$ cat src/rtl/n64_poll_sequencer_if.sv
// Signal bundle between the board top level and the N64 poll sequencer.
// The link pin pair (Data_In/Data_Oe) travels with the control and status signals.
interface n64_poll_sequencer_if;
    logic        Enable;
    logic        Poll_Now;
    logic        Data_In;
    logic        Data_Oe;
    logic        Rx_Enable;
    logic        Busy;
    logic [31:0] Buttons;
    logic        Valid;
    logic        Timeout;

    modport master (
        output Enable, Poll_Now, Data_In,
        input  Data_Oe, Rx_Enable, Busy, Buttons, Valid, Timeout
    );

    modport slave (
        input  Enable, Poll_Now, Data_In,
        output Data_Oe, Rx_Enable, Busy, Buttons, Valid, Timeout
    );
endinterface

$ cat src/rtl/n64_poll_sequencer.sv
// N64 controller link transaction controller: sends the 0x01 status poll, then
// receives and publishes the 32-bit reply, aborting if the controller goes quiet.
module n64_poll_sequencer #(
    parameter int CYC_PER_US  = 12,
    parameter int POLL_CYCLES = 200000,
    parameter int TIMEOUT_US  = 200
) (
    input logic                   clk,
    input logic                   Reset,
    n64_poll_sequencer_if.slave   bus
);

    localparam int BIT_CYC = 4 * CYC_PER_US;
    localparam int CW      = $clog2(BIT_CYC);
    localparam int TO_CYC  = TIMEOUT_US * CYC_PER_US;
    localparam int TW      = $clog2(TO_CYC + 1);
    localparam int PW      = $clog2(POLL_CYCLES + 1);

    localparam logic [CW-1:0] BIT_LAST  = CW'(BIT_CYC - 1);
    localparam logic [CW-1:0] ONE_US    = CW'(CYC_PER_US);
    localparam logic [CW-1:0] THREE_US  = CW'(3 * CYC_PER_US);
    localparam logic [CW-1:0] US_LAST   = CW'(CYC_PER_US - 1);
    localparam logic [CW-1:0] SAMP_LAST = CW'(2 * CYC_PER_US - 1);
    localparam logic [TW-1:0] TO_LOAD   = TW'(TO_CYC - 1);
    localparam logic [PW-1:0] POLL_LAST = PW'(POLL_CYCLES - 1);

    localparam logic [2:0] IDLE    = 3'd0;
    localparam logic [2:0] TX_BIT  = 3'd1;
    localparam logic [2:0] TX_STOP = 3'd2;
    localparam logic [2:0] RX_WAIT = 3'd3;
    localparam logic [2:0] RX_SAMP = 3'd4;
    localparam logic [2:0] DONE    = 3'd5;
    localparam logic [2:0] ABORT   = 3'd6;

    logic [2:0]    state;
    logic          sync_q0;
    logic          sync_q1;
    logic [PW-1:0] poll_cnt;
    logic [CW-1:0] bit_cnt;
    logic [4:0]    bit_idx;
    logic [TW-1:0] to_cnt;
    logic [31:0]   shift_reg;

    logic          fall;
    logic          start;
    logic          bit_last;
    logic [CW-1:0] cnt_nxt;
    logic [4:0]    idx_nxt;
    logic          oe_nxt;

    // Data_Oe is registered, so the TX drive level is computed for the coming cycle.
    always_comb begin
        fall     = sync_q1 & ~sync_q0;
        start    = (state == IDLE) && (bus.Poll_Now || (poll_cnt == POLL_LAST));
        bit_last = (bit_cnt == BIT_LAST);
        cnt_nxt  = bit_last ? '0 : bit_cnt + CW'(1);
        idx_nxt  = bit_last ? bit_idx + 5'd1 : bit_idx;
        oe_nxt   = cnt_nxt < ((idx_nxt == 5'd7) ? ONE_US : THREE_US);
    end

    always_ff @(posedge clk or negedge Reset) begin
        if (!Reset) begin
            sync_q0 <= 1'b1;
            sync_q1 <= 1'b1;
        end else begin
            sync_q0 <= bus.Data_In;
            sync_q1 <= sync_q0;
        end
    end

    // The interval only accumulates idle time, so a poll never queues behind a busy one.
    always_ff @(posedge clk or negedge Reset) begin
        if (!Reset) begin
            poll_cnt <= '0;
        end else if ((state != IDLE) || start || !bus.Enable) begin
            poll_cnt <= '0;
        end else begin
            poll_cnt <= poll_cnt + PW'(1);
        end
    end

    always_ff @(posedge clk or negedge Reset) begin
        if (!Reset) begin
            state         <= IDLE;
            bit_cnt       <= '0;
            bit_idx       <= '0;
            to_cnt        <= '0;
            shift_reg     <= '0;
            bus.Data_Oe   <= 1'b0;
            bus.Rx_Enable <= 1'b0;
            bus.Busy      <= 1'b0;
            bus.Buttons   <= '0;
            bus.Valid     <= 1'b0;
            bus.Timeout   <= 1'b0;
        end else begin
            bus.Valid   <= 1'b0;
            bus.Timeout <= 1'b0;
            case (state)
                IDLE: begin
                    if (start) begin
                        state       <= TX_BIT;
                        bus.Busy    <= 1'b1;
                        bus.Data_Oe <= 1'b1;
                        bit_cnt     <= '0;
                        bit_idx     <= '0;
                        shift_reg   <= '0;
                    end
                end
                TX_BIT: begin
                    if (bit_last && (bit_idx == 5'd7)) begin
                        state       <= TX_STOP;
                        bit_cnt     <= '0;
                        bus.Data_Oe <= 1'b1;
                    end else begin
                        bit_cnt     <= cnt_nxt;
                        bit_idx     <= idx_nxt;
                        bus.Data_Oe <= oe_nxt;
                    end
                end
                TX_STOP: begin
                    if (bit_cnt == US_LAST) begin
                        state         <= RX_WAIT;
                        bus.Data_Oe   <= 1'b0;
                        bus.Rx_Enable <= 1'b1;
                        to_cnt        <= TO_LOAD;
                        bit_idx       <= '0;
                    end else begin
                        bit_cnt <= bit_cnt + CW'(1);
                    end
                end
                RX_WAIT: begin
                    if (fall) begin
                        state   <= RX_SAMP;
                        bit_cnt <= '0;
                        to_cnt  <= TO_LOAD;
                    end else if (to_cnt == '0) begin
                        state <= ABORT;
                    end else begin
                        to_cnt <= to_cnt - TW'(1);
                    end
                end
                // Sampling mid-cell separates a 1 us low (one) from a 3 us low (zero).
                RX_SAMP: begin
                    if (bit_cnt == SAMP_LAST) begin
                        shift_reg <= {shift_reg[30:0], sync_q0};
                        if (bit_idx == 5'd31) begin
                            state <= DONE;
                        end else begin
                            bit_idx <= bit_idx + 5'd1;
                            state   <= RX_WAIT;
                        end
                    end else begin
                        bit_cnt <= bit_cnt + CW'(1);
                    end
                end
                DONE: begin
                    bus.Buttons   <= shift_reg;
                    bus.Valid     <= 1'b1;
                    bus.Busy      <= 1'b0;
                    bus.Rx_Enable <= 1'b0;
                    state         <= IDLE;
                end
                ABORT: begin
                    bus.Timeout   <= 1'b1;
                    bus.Busy      <= 1'b0;
                    bus.Rx_Enable <= 1'b0;
                    state         <= IDLE;
                end
                default: begin
                    state         <= IDLE;
                    bus.Data_Oe   <= 1'b0;
                    bus.Rx_Enable <= 1'b0;
                    bus.Busy      <= 1'b0;
                end
            endcase
        end
    end

endmodule
$ cat src/flat_wrapper.sv
// flat-port wrapper written by rule: the top's interface ports become plain ports
module n64_poll_sequencer_flat 
#(
    parameter int CYC_PER_US  = 12,
    parameter int POLL_CYCLES = 200000,
    parameter int TIMEOUT_US  = 200
)
  (clk, Reset, bus_Enable, bus_Poll_Now, bus_Data_In, bus_Data_Oe, bus_Rx_Enable, bus_Busy, bus_Buttons, bus_Valid, bus_Timeout);
  n64_poll_sequencer_if bus_i ();
  input logic clk;
  input logic Reset;
  input wire logic [$bits(bus_i.Enable)-1:0] bus_Enable;
  input wire logic [$bits(bus_i.Poll_Now)-1:0] bus_Poll_Now;
  input wire logic [$bits(bus_i.Data_In)-1:0] bus_Data_In;
  output wire logic [$bits(bus_i.Data_Oe)-1:0] bus_Data_Oe;
  output wire logic [$bits(bus_i.Rx_Enable)-1:0] bus_Rx_Enable;
  output wire logic [$bits(bus_i.Busy)-1:0] bus_Busy;
  output wire logic [$bits(bus_i.Buttons)-1:0] bus_Buttons;
  output wire logic [$bits(bus_i.Valid)-1:0] bus_Valid;
  output wire logic [$bits(bus_i.Timeout)-1:0] bus_Timeout;
  assign bus_i.Enable = bus_Enable;
  assign bus_i.Poll_Now = bus_Poll_Now;
  assign bus_i.Data_In = bus_Data_In;
  assign bus_Data_Oe = bus_i.Data_Oe;
  assign bus_Rx_Enable = bus_i.Rx_Enable;
  assign bus_Busy = bus_i.Busy;
  assign bus_Buttons = bus_i.Buttons;
  assign bus_Valid = bus_i.Valid;
  assign bus_Timeout = bus_i.Timeout;
  n64_poll_sequencer #(.CYC_PER_US(CYC_PER_US), .POLL_CYCLES(POLL_CYCLES), .TIMEOUT_US(TIMEOUT_US)) u_core (.clk(clk), .Reset(Reset), .bus(bus_i));
endmodule
$ cat config.mk
export PLATFORM = asap7
export DESIGN_NAME = n64_poll_sequencer_flat
export DESIGN_NICKNAME = d
export VERILOG_FILES = /design/src/rtl/n64_poll_sequencer_if.sv /design/src/rtl/n64_poll_sequencer.sv /design/src/flat_wrapper.sv
export SDC_FILE = /design/constraint.sdc
export NUM_CORES = 1
export LEC_CHECK = 0
export BUFFER_PORTS_ARGS = -buffer_cell BUFx2_ASAP7_75t_R
export CORE_MARGIN = 2
export CORE_UTILIZATION = 35
export CORNER = WC
export CTS_CLUSTER_DIAMETER = 5
export CTS_CLUSTER_SIZE = 24
export DETAILED_ROUTE_END_ITERATION = 8
export HOLD_SLACK_MARGIN = 6.0
export PLACE_DENSITY = 0.63
export SLEW_MARGIN = 20
export SYNTH_ARGS = -nofsm -noshare
export SYNTH_HDL_FRONTEND = slang
export SYNTH_SLANG_ARGS = --single-unit
$ cat constraint.sdc
# times in ps, capacitances in fF
create_clock -name clk -period 1270 [get_ports clk]
set_input_delay 254 -clock clk [delete_from_list [all_inputs] [get_ports clk]]
set_output_delay 254 -clock clk [all_outputs]
set_load 3 [all_outputs]
# Word level (Yosys, flattened, before mapping)
# Cells that the tools add are included.
[word_totals]
regBits = 115
latch_bits = 0
mem_bits_rw = 0
rom_bits = 0
in_bits = 5
wordCells = 112
mem_count = 0
[classes]
addsub = 4
n_mul = 0
n_div = 0
n_lt_le_gt_ge = 1
eq_ne = 24
shift = 0
muxes = 40
bitwise_logic = 5
n_reduce_logical = 24
[ops]
columns = ["operator", "count"]
rows = [
  ["$mux W32", 2],
  ["$pmux W32 S2", 1],
  ["$mux W6", 7],
  ["$mux W12", 3],
  ["$mux W5", 6],
  ["$pmux W6 S5", 1],
  ["$pmux W12 S2", 1],
  ["$mux W3", 7],
  ["$pmux W5 S4", 1],
  ["$add A18 B1 Y18 const B", 1],
  ["$eq A18 B18 Y1 const B", 1],
  ["$mux W18", 1],
  ["$pmux W3 S5", 1],
  ["$logic_not A12 Y1", 1],
  ["$reduce_or A4 Y1", 3],
  ["$sub A12 B1 Y12 const B", 1],
  ["$eq A5 B3 Y1 const B", 2],
  ["$ne A2 B1 Y1 const B", 5],
  ["$reduce_and A5 Y1", 2],
  ["$eq A3 B3 Y1 const B", 3],
  ["$reduce_and A3 Y1", 3],
  ["$ne A2 B2 Y1 const B", 4],
  ["$add A6 B1 Y6 const B", 1],
  ["$eq A3 B2 Y1 const B", 2],
  ["24 further kinds", 38],
]

# Depth between registers and ports, before layout
# Gate-level depths: netlist (run 1).
[depth]
ltp_word = 7
depth_mapped = 8

# Least setup slack after synthesis (run 1)
# Ideal clock, no wire load.
[synth_timing]
path_type = "register -> register"
from = "register u_core.poll_cnt[0]"
to = "register u_core.poll_cnt[17]"
arrival_time_ps = 541.2
required_time_ps = 1234.9
path_slack_ps = 693.8
path_stages_with_launch = 7
path_buffers = 0
cell_sequence = "DFFASRHQNx1 > OR5x2 > OR5x2 > OR4x2 > OR4x1 > OAI21x1 > AND3x2"
[synth_via]
elab_chain_len = 6
elab_cells_between_ends = 7
cone_classes = "1 x add/sub; 1 x eq/ne; 1 x mux; 4 x reduce/logical"
[synth_lines]
columns = ["item", "line", "source"]
rows = [
  ["start, declared", "n64_poll_sequencer.sv:38", "logic [PW-1:0] poll_cnt;"],
  ["start signal, assigned", "n64_poll_sequencer.sv:78", "poll_cnt <= poll_cnt + PW'(1);"],
  ["parallel branches: the longest is 5 deep, another holds $add A18 B1 Y18", "n/a", ""],
  ["$mux W18 *", "n64_poll_sequencer.sv:75", "end else if ((state != IDLE) || start || !bus.Enable) begin"],
]
# Every way passes the cells marked *.
# A chain may end at the register's enable or synchronous reset.

# Final worst setup path (run 1)
[layout_timing]
from = "register u_core.state[2]"
to = "register u_core.shift_reg[11]"
[layout_via]
elab_chain_len = 4
elab_cells_between_ends = 8
cone_classes = "3 x eq/ne; 1 x mux; 4 x reduce/logical"
[layout_lines]
columns = ["item", "line", "source"]
rows = [
  ["start, declared", "n64_poll_sequencer.sv:35", "logic [2:0] state;"],
  ["start signal, assigned", "n64_poll_sequencer.sv:84", "state <= IDLE;"],
  ["start signal, assigned", "n64_poll_sequencer.sv:101", "state <= TX_BIT;"],
  ["start signal, assigned", "n64_poll_sequencer.sv:111", "state <= TX_STOP;"],
  ["$logic_not A3 Y1", "n64_poll_sequencer.sv:54, n64_poll_sequencer.sv:98", ""],
  ["$logic_and A1 B1 Y1", "n64_poll_sequencer.sv:54", "start = (state == IDLE) && (bus.Poll_Now || (poll_cnt == POLL_LAST));"],
  ["$ne A2 B1 Y1 (no source line)", "n/a", ""],
  ["$reduce_and A3 Y1 (no source line)", "n/a", ""],
  ["end signal, assigned", "n64_poll_sequencer.sv:145", "shift_reg <= {shift_reg[30:0], sync_q0};"],
  ["end, declared", "n64_poll_sequencer.sv:42", "logic [31:0] shift_reg;"],
]
# Parallel ways exist; a longest one is shown, timed or not.

==> impl_metrics.json, run 1 <==
{
  "synth_flop_cell": "DFFASRHQNx1",
  "io_buffers": 41,
  "top_layer": "M5",
  "worst_r2r_path_depth": 8,
  "core_um2": 225,
  "dr_wl_m3_um": 700,
  "grt_pass1_vias": 4783,
  "row_count": 55,
  "fin_skew_ps": 7.98,
  "num_vias": 5231,
  "reg2reg_slack_ps": 656,
  "hold_path.class": "reg -> reg",
  "leakagePower_nw": 917,
  "whs_path_depth": 1,
  "max-slew-margin-rel_pct": 25.3,
  "multiInputGateArea_um2": 32.2,
  "hpwlAfterDp_um": 971,
  "h-tree-depth": 4,
  "synth_top_cell_area_share_pct": 54.0,
  "vias_per_cell": 6.56,
  "gp_congestion": 0.545,
  "cts_root_buf": "BUFx4",
  "wire_per_inst_um": 1.76,
  "yosysMostFrequentCell": "DFFASRHQNx1",
  "initial_core_util_pct": 36.0,
  "worstSetupEndpointType": "flop",
  "grt-ovfl-total": 0,
  "hp-start": "u_core.sync_q0",
  "power_mw": 0.330,
  "hold_violations": 0,
  "drive_gt1_share_pct": 24.3,
  "grt_usage_pct": 4.69,
  "die_area_um2": 368,
  "worstSetupPathType": "reg -> reg",
  "n_fill_cell": 1097,
  "syn_to_final_growth_pct": 20.2,
  "fin_crit_sh_pct": 48.3,
  "first_pass_iters": 4,
  "arrival_ps": 693,
  "ctsHoldBuffers": 0,
  "wl_um": 1410,
  "cts_tree": "done",
  "cts-buffers-inserted": 17,
  "postSynth.asyncResetShare_pct": 100,
  "crit_fanout": 14,
  "worstHoldEndpoint": "u_core.shift_reg[0]",
  "required_ps": 1349,
  "routed-wl-m4_um": 114,
  "yosysSeqAreaShare_pct": 54.0,
  "cts_sinks": 115,
  "cts_resized": 0,
  "ant_nets": 0,
  "max_freq_mhz": 1630,
  "run_status": "finished, final reports clean",
  "r2r-start": "u_core.state[2]",
  "route.detailed.drc": 0,
  "yosysTopAreaCell": "DFFASRHQNx1",
  "cap_viol_max_count": 0,
  "finalNetCount": 679,
  "grt_pass1_wl_um": 2290,
  "ys_types": 34,
  "powerDensity_nw_per_um2": 3400,
  "slew_violations": 0,
  "dieWidth_um": 19.2,
  "rsz0062_at_grt": "false",
  "drtIter0Drc": 230,
  "setup_violations": 0,
  "syn-cell-area_um2": 80.8,
  "path_clk_slew_ps": 20,
  "ys_top_cells_by_area": "DFFASRHQNx1, NAND2x1, OAI22x1",
  "avgSynthCellArea_um2": 0.156,
  "fin_crit_ps": 614,
  "syn_inst": 517,
  "wl_m2_um": 568,
  "regToRegEndpoint": "u_core.shift_reg[11]",
  "diodes": 0,
  "startpoint_type": "flop",
  "setup_tns_ps": 0,
  "regArea_um2": 43.6,
  "die_h_um": 19.2,
  "max-clock-path-buffers": 2,
  "max-vdd-ir-drop_v": 0.00144,
  "clkLatencyLatePin_ps": 122,
  "io_pins": 42,
  "grt_max_degree": 83,
  "synth_common_cells": "DFFASRHQNx1, INVx1, NAND2x1",
  "worstMarginPinSlew_ps": 239,
  "cts_setup_buffers": 0,
  "ys_seq_elements": 115,
  "synth_warnings": 1
}
routing by layer:
layer / vias up / GRT usage [%]
M1: 1953 / -
M2: 2998 / 10.8
M3: 245 / 9.20
M4: 35 / 1.86
M5: 0 / 1.15
M6: 0 / 0
M7: - / 0
where the power goes:
group          internal [mW]  leakage, nW  total, mW  switching, mW
clock                 0.0601          105     0.0965         0.0363
combinational         0.0577          569      0.130         0.0722
sequential            0.0900          242      0.103         0.0129
total                  0.208          917      0.330          0.121
through the flow:
step / worst slack [ps] / instance area [µm²] / cells / util [%] / hold WS (ps)
2_1_floorplan: 694 / 85.7 / 631 / - / 79.9
6_report: 656 / 97.0 / 797 / 43.2 / 84.4
3_3_place_gp: 664 / 90.4 / 759 / 40.2 / 84.3
5_1_grt: 631 / 97.0 / 797 / 43.2 / 89.5
4_1_cts: 669 / 95.6 / 791 / 42.6 / 86.1
3_5_place_dp: 661 / 90.4 / 759 / 40.2 / 85.4
worst max-delay path by stage:
| stage | start | to | cells past startpoint |
|---|---|---|---|
| after floorplan | u_core.poll_cnt[0] | u_core.poll_cnt[17] | 6 |
| after global placement | bus_Poll_Now | u_core.shift_reg[22] | 6 |
| after detailed placement | bus_Poll_Now | u_core.shift_reg[26] | 6 |
| after CTS | u_core.poll_cnt[0] | u_core.shift_reg[31] | 7 |
| after global routing | u_core.state[2] | u_core.shift_reg[11] | 8 |
| final | u_core.state[2] | u_core.shift_reg[11] | 8 |
layout by cell type, fill, tap and decap left out, drive strengths merged:
cell type,n
OA22,1
OR5,5
AO32,3
AO21,23
OR3,13
OA21,40
NAND2,59
BUF,75
AND3,34
TIEHI,115
XOR2,7
AOI22,1
AOI211,1
AND4,9
OAI22,33
AND2,13
AO221,4
OR2,8
XNOR2,5
AND5,3
INV,75
NOR2,13
AO22,1
NAND3,1
OA211,7
AOI21,6
DFFASRHQN,115
OR4,4
OAI21,11
NOR3,2
worst max-delay path, stage by stage, from the launching register on:
cell and delay (ps):
DFFASRHQNx1 157, INVx1 93, OR3x1 77, OR2x2 46, AND3x1 26, BUFx2 46
BUFx10 53, BUFx10 46, OAI22x1 23
cell type report:
cell class	instances	share of cell area (%)
clock buffer	24	4.67
clock inverter	8	0.781
inverter	67	3.02
multi-input combinational	307	33.2
sequential	115	44.9
tap	110	3.31
tie	115	5.18
timing repair buffer	51	4.91
cells by family after synthesis:
group	synth area share (%)
and+or+nand+nor	18.6
AOI/OAI and AO/OA	18.9
other	0.0542
buffers and inverters	6.07
DFF	54.0
xor gates and xnor gates	2.40
No activity file was read; power rests on OpenSTA's default activity.
==> run 2, diff against run 1 <==
--- a/config.mk
+++ b/config.mk
@@ -13,7 +13,7 @@
 export CTS_CLUSTER_SIZE = 24
 export DETAILED_ROUTE_END_ITERATION = 8
 export HOLD_SLACK_MARGIN = 6.0
-export PLACE_DENSITY = 0.63
+export PLACE_DENSITY = 0.65
 export SLEW_MARGIN = 20
 export SYNTH_ARGS = -nofsm -noshare
 export SYNTH_HDL_FRONTEND = slang
==> constraint.sdc (replaced) <==
# times in ps, capacitances in fF
create_clock -name clk -period 520 [get_ports clk]
set_input_delay 104 -clock clk [delete_from_list [all_inputs] [get_ports clk]]
set_output_delay 104 -clock clk [all_outputs]
set_load 3 [all_outputs]
==> run 2 against run 1 <==
Effect of this change: the flow now finishes with violations (negative setup slack); flip-flop and latch count unchanged; combinational power increased to 2.7 times the previous value; first-iteration DRC count decreased by 50%; wire length increased by 0.14%; highest routed layer unchanged; hold slack got worse by 64 ps; critical path type unchanged; setup slack got worse by 660 ps; via count increased by 1.6%; largest cell class unchanged.
==> impl_metrics.json, run 2 (synthesis results as in run 1) <==
{
  "io_pins": 42,
  "startpoint_type": "flop",
  "cts_sinks": 115,
  "multiInputGateArea_um2": 32.2,
  "wl_um": 1410,
  "hpwlAfterDp_um": 1010,
  "initial_core_util_pct": 36.0,
  "wire_per_inst_um": 1.68,
  "cp.buffers_inverters": 1,
  "dp.cells": 795,
  "cpMostUsedCell": "OR5x2",
  "core_um2": 225,
  "die_area_um2": 368,
  "vias_per_cell": 6.36,
  "powerDensity_nw_per_um2": 8200,
  "critPathTopFamily": "simple AND/OR/NAND/NOR gates",
  "dieWidth_um": 19.2,
  "fin_crit_sh_pct": 101,
  "hold_path.class": "in -> reg",
  "worstSetupEndpointType": "flop",
  "drive_gt1_share_pct": 28.5,
  "grt_usage_pct": 4.82,
  "cts_root_buf": "BUFx4",
  "regArea_um2": 43.6,
  "row_count": 55,
  "whs_ps": 20.1,
  "max-clock-path-buffers": 2,
  "h-tree-depth": 4,
  "crit_chain": "OR5x2, OR5x2, OR4x2, BUFx2, OR3x1, NAND2x1, AND3x1",
  "path_clk_slew_ps": 21,
  "timing.final.ws_setup_ps": -5.78,
  "ant_nets": 0,
  "io_buffers": 41,
  "max_freq_mhz": 1900,
  "first_pass_iters": 4,
  "syn_to_final_growth_pct": 23.1,
  "max-slew-margin-rel_pct": 37.4,
  "diodes": 0,
  "finalNetCount": 718,
  "cap_viol_max_count": 0,
  "n_fill_cell": 1075,
  "cts_tree": "done",
  "run_status": "finished, violations left",
  "grt-ovfl-total": 0,
  "max_stage_delay_ps": 95,
  "final_cells": 836,
  "slew_violations": 0,
  "violations": "negative setup slack",
  "drtIter0Drc": 116,
  "grt_pass1_vias": 4952,
  "num_vias": 5316,
  "max-vdd-ir-drop_v": 0.00326,
  "leakagePower_nw": 957,
  "arrival_ps": 616,
  "die_h_um": 19.2,
  "setup_violations": 2,
  "fin_crit_ps": 526,
  "pre_cts_slack_ps": -6.05,
  "hold_violations": 0,
  "route.detailed.drc": 0,
  "gp_congestion": 0.558,
  "layout_common_cells": "DFFASRHQNx1, TIEHIx1, BUFx2, INVx1, NAND2x1",
  "fin_skew_ps": 10.1,
  "rsz0062_at_grt": "true",
  "crit_fanout": 3,
  "grt_max_degree": 66,
  "worstSetupPathType": "reg -> reg",
  "worstMarginPinSlew_ps": 200,
  "grt_pass1_wl_um": 2370,
  "required_ps": 610,
  "clkLatencyLatePin_ps": 124,
  "crit_path_top_delay_cell": "DFFASRHQNx1",
  "cts-buffers-inserted": 17
}
## run 2: cell count changes in the layout (fill, tap and decap cells not counted), sizes merged
cell	change
INV	+3
BUF	+35
CKINVDC	+1
## run 2: area by class of cell
cell class / instances / share of cell area (%)
multi-input combinational: 307 / 32.4
tap: 110 / 3.23
clock buffer: 20 / 3.97
sequential: 115 / 43.9
tie: 115 / 5.06
clock inverter: 12 / 1.38
inverter: 67 / 2.95
timing repair buffer: 90 / 7.13
## run 2: worst reg2reg max path, stage by stage (launching register included)
cell         delay, ps
DFFASRHQNx1         95
OR5x2               92
OR5x2               90
OR4x2               71
BUFx2               36
OR3x1               49
NAND2x1             20
AND3x1              39
## run 2: per-stage QoR
stage	util [%]	TNS (ps)	instance area, µm²	total power, mW
2_1_floorplan	-	-89.0	85.7	0.506
3_3_place_gp	41.5	0	93.3	0.577
3_5_place_dp	41.5	-13.0	93.3	0.582
4_1_cts	44.2	-13.0	99.2	0.823
5_1_grt	44.3	-36.9	99.4	0.850
6_report	44.3	-11.1	99.4	0.815
## run 2: path summary, 6_finish.rpt
path | from | to | slack [ps] | cells past startpoint
max | u_core.poll_cnt[4] | u_core.poll_cnt[15] | -6 | 7
min | bus_Enable | u_core.poll_cnt[1] | 20 | 2
max reg2reg | u_core.poll_cnt[4] | u_core.poll_cnt[15] | -6 | 7
min reg2reg | u_core.sync_q0 | u_core.shift_reg[0] | 85 | 1
max in group asynchronous | Reset | u_core.bus.Buttons[18] | 316 | 3
min in group asynchronous | Reset | u_core.bus.Buttons[11] | 25 | 2
## run 2: power breakdown
part | switching, mW | total, mW | internal, mW
combinational | 0.193 | 0.349 | 0.155
clock | 0.0933 | 0.227 | 0.134
sequential | 0.0186 | 0.239 | 0.220
total | 0.305 | 0.815 | 0.509
## run 2: timing repair
item | CTS | global route
pin swaps | 5 | 4
endpoints found under the hold margin | 1 | 2
setup endpoints to repair | 4 | 39
gates resized for setup | 0 | 2
setup buffers | 6 | 0
gates cloned | 0 | 0
hold buffers | 1 | 2
## run 2: routing by layer
layer	vias up	routed length (µm)	track usage, %
M7	-	0	0
M6	0	0	0
M5	0	26	1.27
M4	34	97	1.63
M3	220	709	9.47
M2	3031	575	11.2
M1	2031	-	-
==> run 3, diff against run 2 <==
--- a/config.mk
+++ b/config.mk
@@ -7,13 +7,13 @@
 export LEC_CHECK = 0
 export BUFFER_PORTS_ARGS = -buffer_cell BUFx2_ASAP7_75t_R
 export CORE_MARGIN = 2
-export CORE_UTILIZATION = 35
+export CORE_UTILIZATION = 43
 export CORNER = WC
 export CTS_CLUSTER_DIAMETER = 5
 export CTS_CLUSTER_SIZE = 24
 export DETAILED_ROUTE_END_ITERATION = 8
 export HOLD_SLACK_MARGIN = 6.0
-export PLACE_DENSITY = 0.65
+export PLACE_DENSITY = 0.72
 export SLEW_MARGIN = 20
 export SYNTH_ARGS = -nofsm -noshare
 export SYNTH_HDL_FRONTEND = slang
==> constraint.sdc (replaced) <==
# times in ps, capacitances in fF
create_clock -name clk -period 490 [get_ports clk]
set_input_delay 98 -clock clk [delete_from_list [all_inputs] [get_ports clk]]
set_output_delay 98 -clock clk [all_outputs]
set_load 3 [all_outputs]
==> run 3 against run 2 <==
Effect of this change: the flow still finishes with violations (negative setup slack); final cell count grew 2.0%; combinational power rose by 18%; wire length increased by 1.7%; setup slack got worse by 31 ps; via count is 4.3% higher; hold slack got worse by 7.7 ps; final area is 3.0% higher; global-route usage up 0.74 points; total power increased by 11%; clock-buffer cell count is 1 lower; clock skew is 2.3 ps lower.
==> impl_metrics.json, run 3 (synthesis results as in run 1) <==
{
  "run_status": "finished, violations left",
  "violations": "negative setup slack",
  "drive_gt1_share_pct": 31.6,
  "drtIter0Drc": 128,
  "worstSetupEndpointType": "flop",
  "cts_tree": "done",
  "hold_path.class": "in -> reg",
  "layout_common_cells": "DFFASRHQNx1, TIEHIx1, BUFx2, INVx1, NAND2x1",
  "whs_path_depth": 2,
  "grt_pass1_vias": 5028,
  "io_buffers": 41,
  "h-tree-depth": 4,
  "die_area_um2": 313,
  "hold_violations": 0,
  "arrival_ps": 614,
  "max_freq_mhz": 1900,
  "power_mw": 0.903,
  "powerDensity_nw_per_um2": 8820,
  "startpoint_type": "flop",
  "num_vias": 5542,
  "required_ps": 578,
  "r2r-start": "u_core.poll_cnt[4]",
  "wl_um": 1430,
  "worstSetupPathType": "reg -> reg",
  "grt-ovfl-total": 0,
  "fin_crit_ps": 527,
  "initial_core_util_pct": 44.0,
  "rsz0062_at_grt": "true",
  "max_stage_delay_ps": 93,
  "path_clk_slew_ps": 22,
  "reg2reg_slack_ps": -37,
  "grt_pass1_wl_um": 2380,
  "grt_max_degree": 60,
  "worstHoldEndpoint": "u_core.poll_cnt[1]",
  "routed-wl-m4_um": 103,
  "first_pass_iters": 3,
  "crit_chain": "OR5x2, OR5x2, OR4x2, OR4x1, OAI21x1, AND3x2",
  "io_pins": 42,
  "fin_skew_ps": 7.86,
  "route.detailed.drc": 0,
  "wire_per_inst_um": 1.68,
  "gp_congestion": 0.547,
  "cts_sinks": 115,
  "core_um2": 184,
  "cpMostUsedCell": "OR5x2",
  "cap_viol_max_count": 0,
  "vias_per_cell": 6.50,
  "whs_ps": 12.4,
  "finalNetCount": 745,
  "max-slew-margin-rel_pct": 39.5,
  "diodes": 0,
  "max-vdd-ir-drop_v": 0.00247,
  "cts_root_buf": "BUFx4",
  "hpwlAfterDp_um": 1010,
  "crit_path_top_delay_cell": "OR5x2",
  "dieWidth_um": 17.7,
  "worstMarginPinSlew_ps": 194,
  "clkLatencyLatePin_ps": 122,
  "crit_fanout": 4,
  "max-clock-path-buffers": 2,
  "hp-start": "bus_Enable",
  "fin_crit_sh_pct": 108,
  "cts-buffers-inserted": 17,
  "worst_r2r_path_depth": 6,
  "grt_usage_pct": 5.56,
  "wl_m2_um": 558,
  "syn_to_final_growth_pct": 26.8,
  "leakagePower_nw": 1030,
  "slew_violations": 0,
  "ant_nets": 0,
  "row_count": 50,
  "regToRegEndpoint": "u_core.poll_cnt[17]",
  "die_h_um": 17.7,
  "setup_violations": 51,
  "dr_wl_m3_um": 744,
  "timing.final.ws_setup_ps": -36.8
}
[run 3: cell types whose count changed in the layout (fill, tap and decap cells not counted), sizes merged]
cell,change
BUF,+26
INV,+1
[run 3: final cells by class]
class                   instances  area [µm²]
inverters                      67        2.93
well taps                     100        2.92
clock inverters                13        1.41
multi-input cells             307        32.7
fillers                       869        81.3
clock buffers                  19        3.78
tie cells                     115        5.03
flip-flops and latches        115        43.6
repair buffers                117        10.0
[run 3: how the worst max path moves through the flow]
stage | startpoint | cells after the start | slack (ps) | to
floorplan | u_core.poll_cnt[1] | 6 | -73 | u_core.poll_cnt[17]
global placement | u_core.poll_cnt[4] | 6 | -34 | u_core.poll_cnt[17]
detailed placement | u_core.poll_cnt[4] | 6 | -38 | u_core.poll_cnt[17]
CTS | u_core.poll_cnt[4] | 6 | -41 | u_core.poll_cnt[17]
global route | u_core.poll_cnt[4] | 6 | -46 | u_core.poll_cnt[17]
finish | u_core.poll_cnt[4] | 6 | -37 | u_core.poll_cnt[17]
[run 3: worst max-delay path, delay by kind of cell, from the launching register on]
kind / cells / cell delay (ps)
AND/OR/NAND/NOR: 5 / 377
flip-flops: 1 / 91
AO/OA/AOI/OAI: 1 / 24
[run 3: per-layer routing]
| layer | track usage [%] | part of all wire, % |
|---|---|---|
| M5 | 1.33 | 1.7 |
| M4 | 1.68 | 7.2 |
| M6 | 0 | 0 |
| M2 | 12.9 | 39 |
| M3 | 11.2 | 52 |
| M7 | 0 | 0 |
[run 3: stage by stage]
step | cell area [µm²] | worst slack [ps] | util [%] | instances | TNS [ps]
6_report | 102 | -36.8 | 55.7 | 853 | -496
5_1_grt | 102 | -46.2 | 55.7 | 853 | -999
4_1_cts | 101 | -41.4 | 54.7 | 842 | -148
3_5_place_dp | 94.6 | -37.8 | 51.5 | 803 | -114
3_3_place_gp | 94.6 | -34.2 | 51.5 | 803 | -76.0
2_1_floorplan | 86.2 | -72.9 | - | 631 | -222
[run 3: power breakdown]
group | internal, mW | total, mW | switching [mW] | leakage [nW]
clock | 0.137 | 0.236 | 0.0991 | 98.0
sequential | 0.233 | 0.253 | 0.0200 | 242
combinational | 0.194 | 0.413 | 0.218 | 694
total | 0.565 | 0.903 | 0.337 | 1030
[run 3: what timing repair did]
action,in CTS,in global routing
hold buffers,2,1
gates cloned,0,3
gates resized for setup,2,22
pin swaps,5,9
hold endpoints to repair,1,11
setup endpoints to repair,12,48
setup buffers,6,7
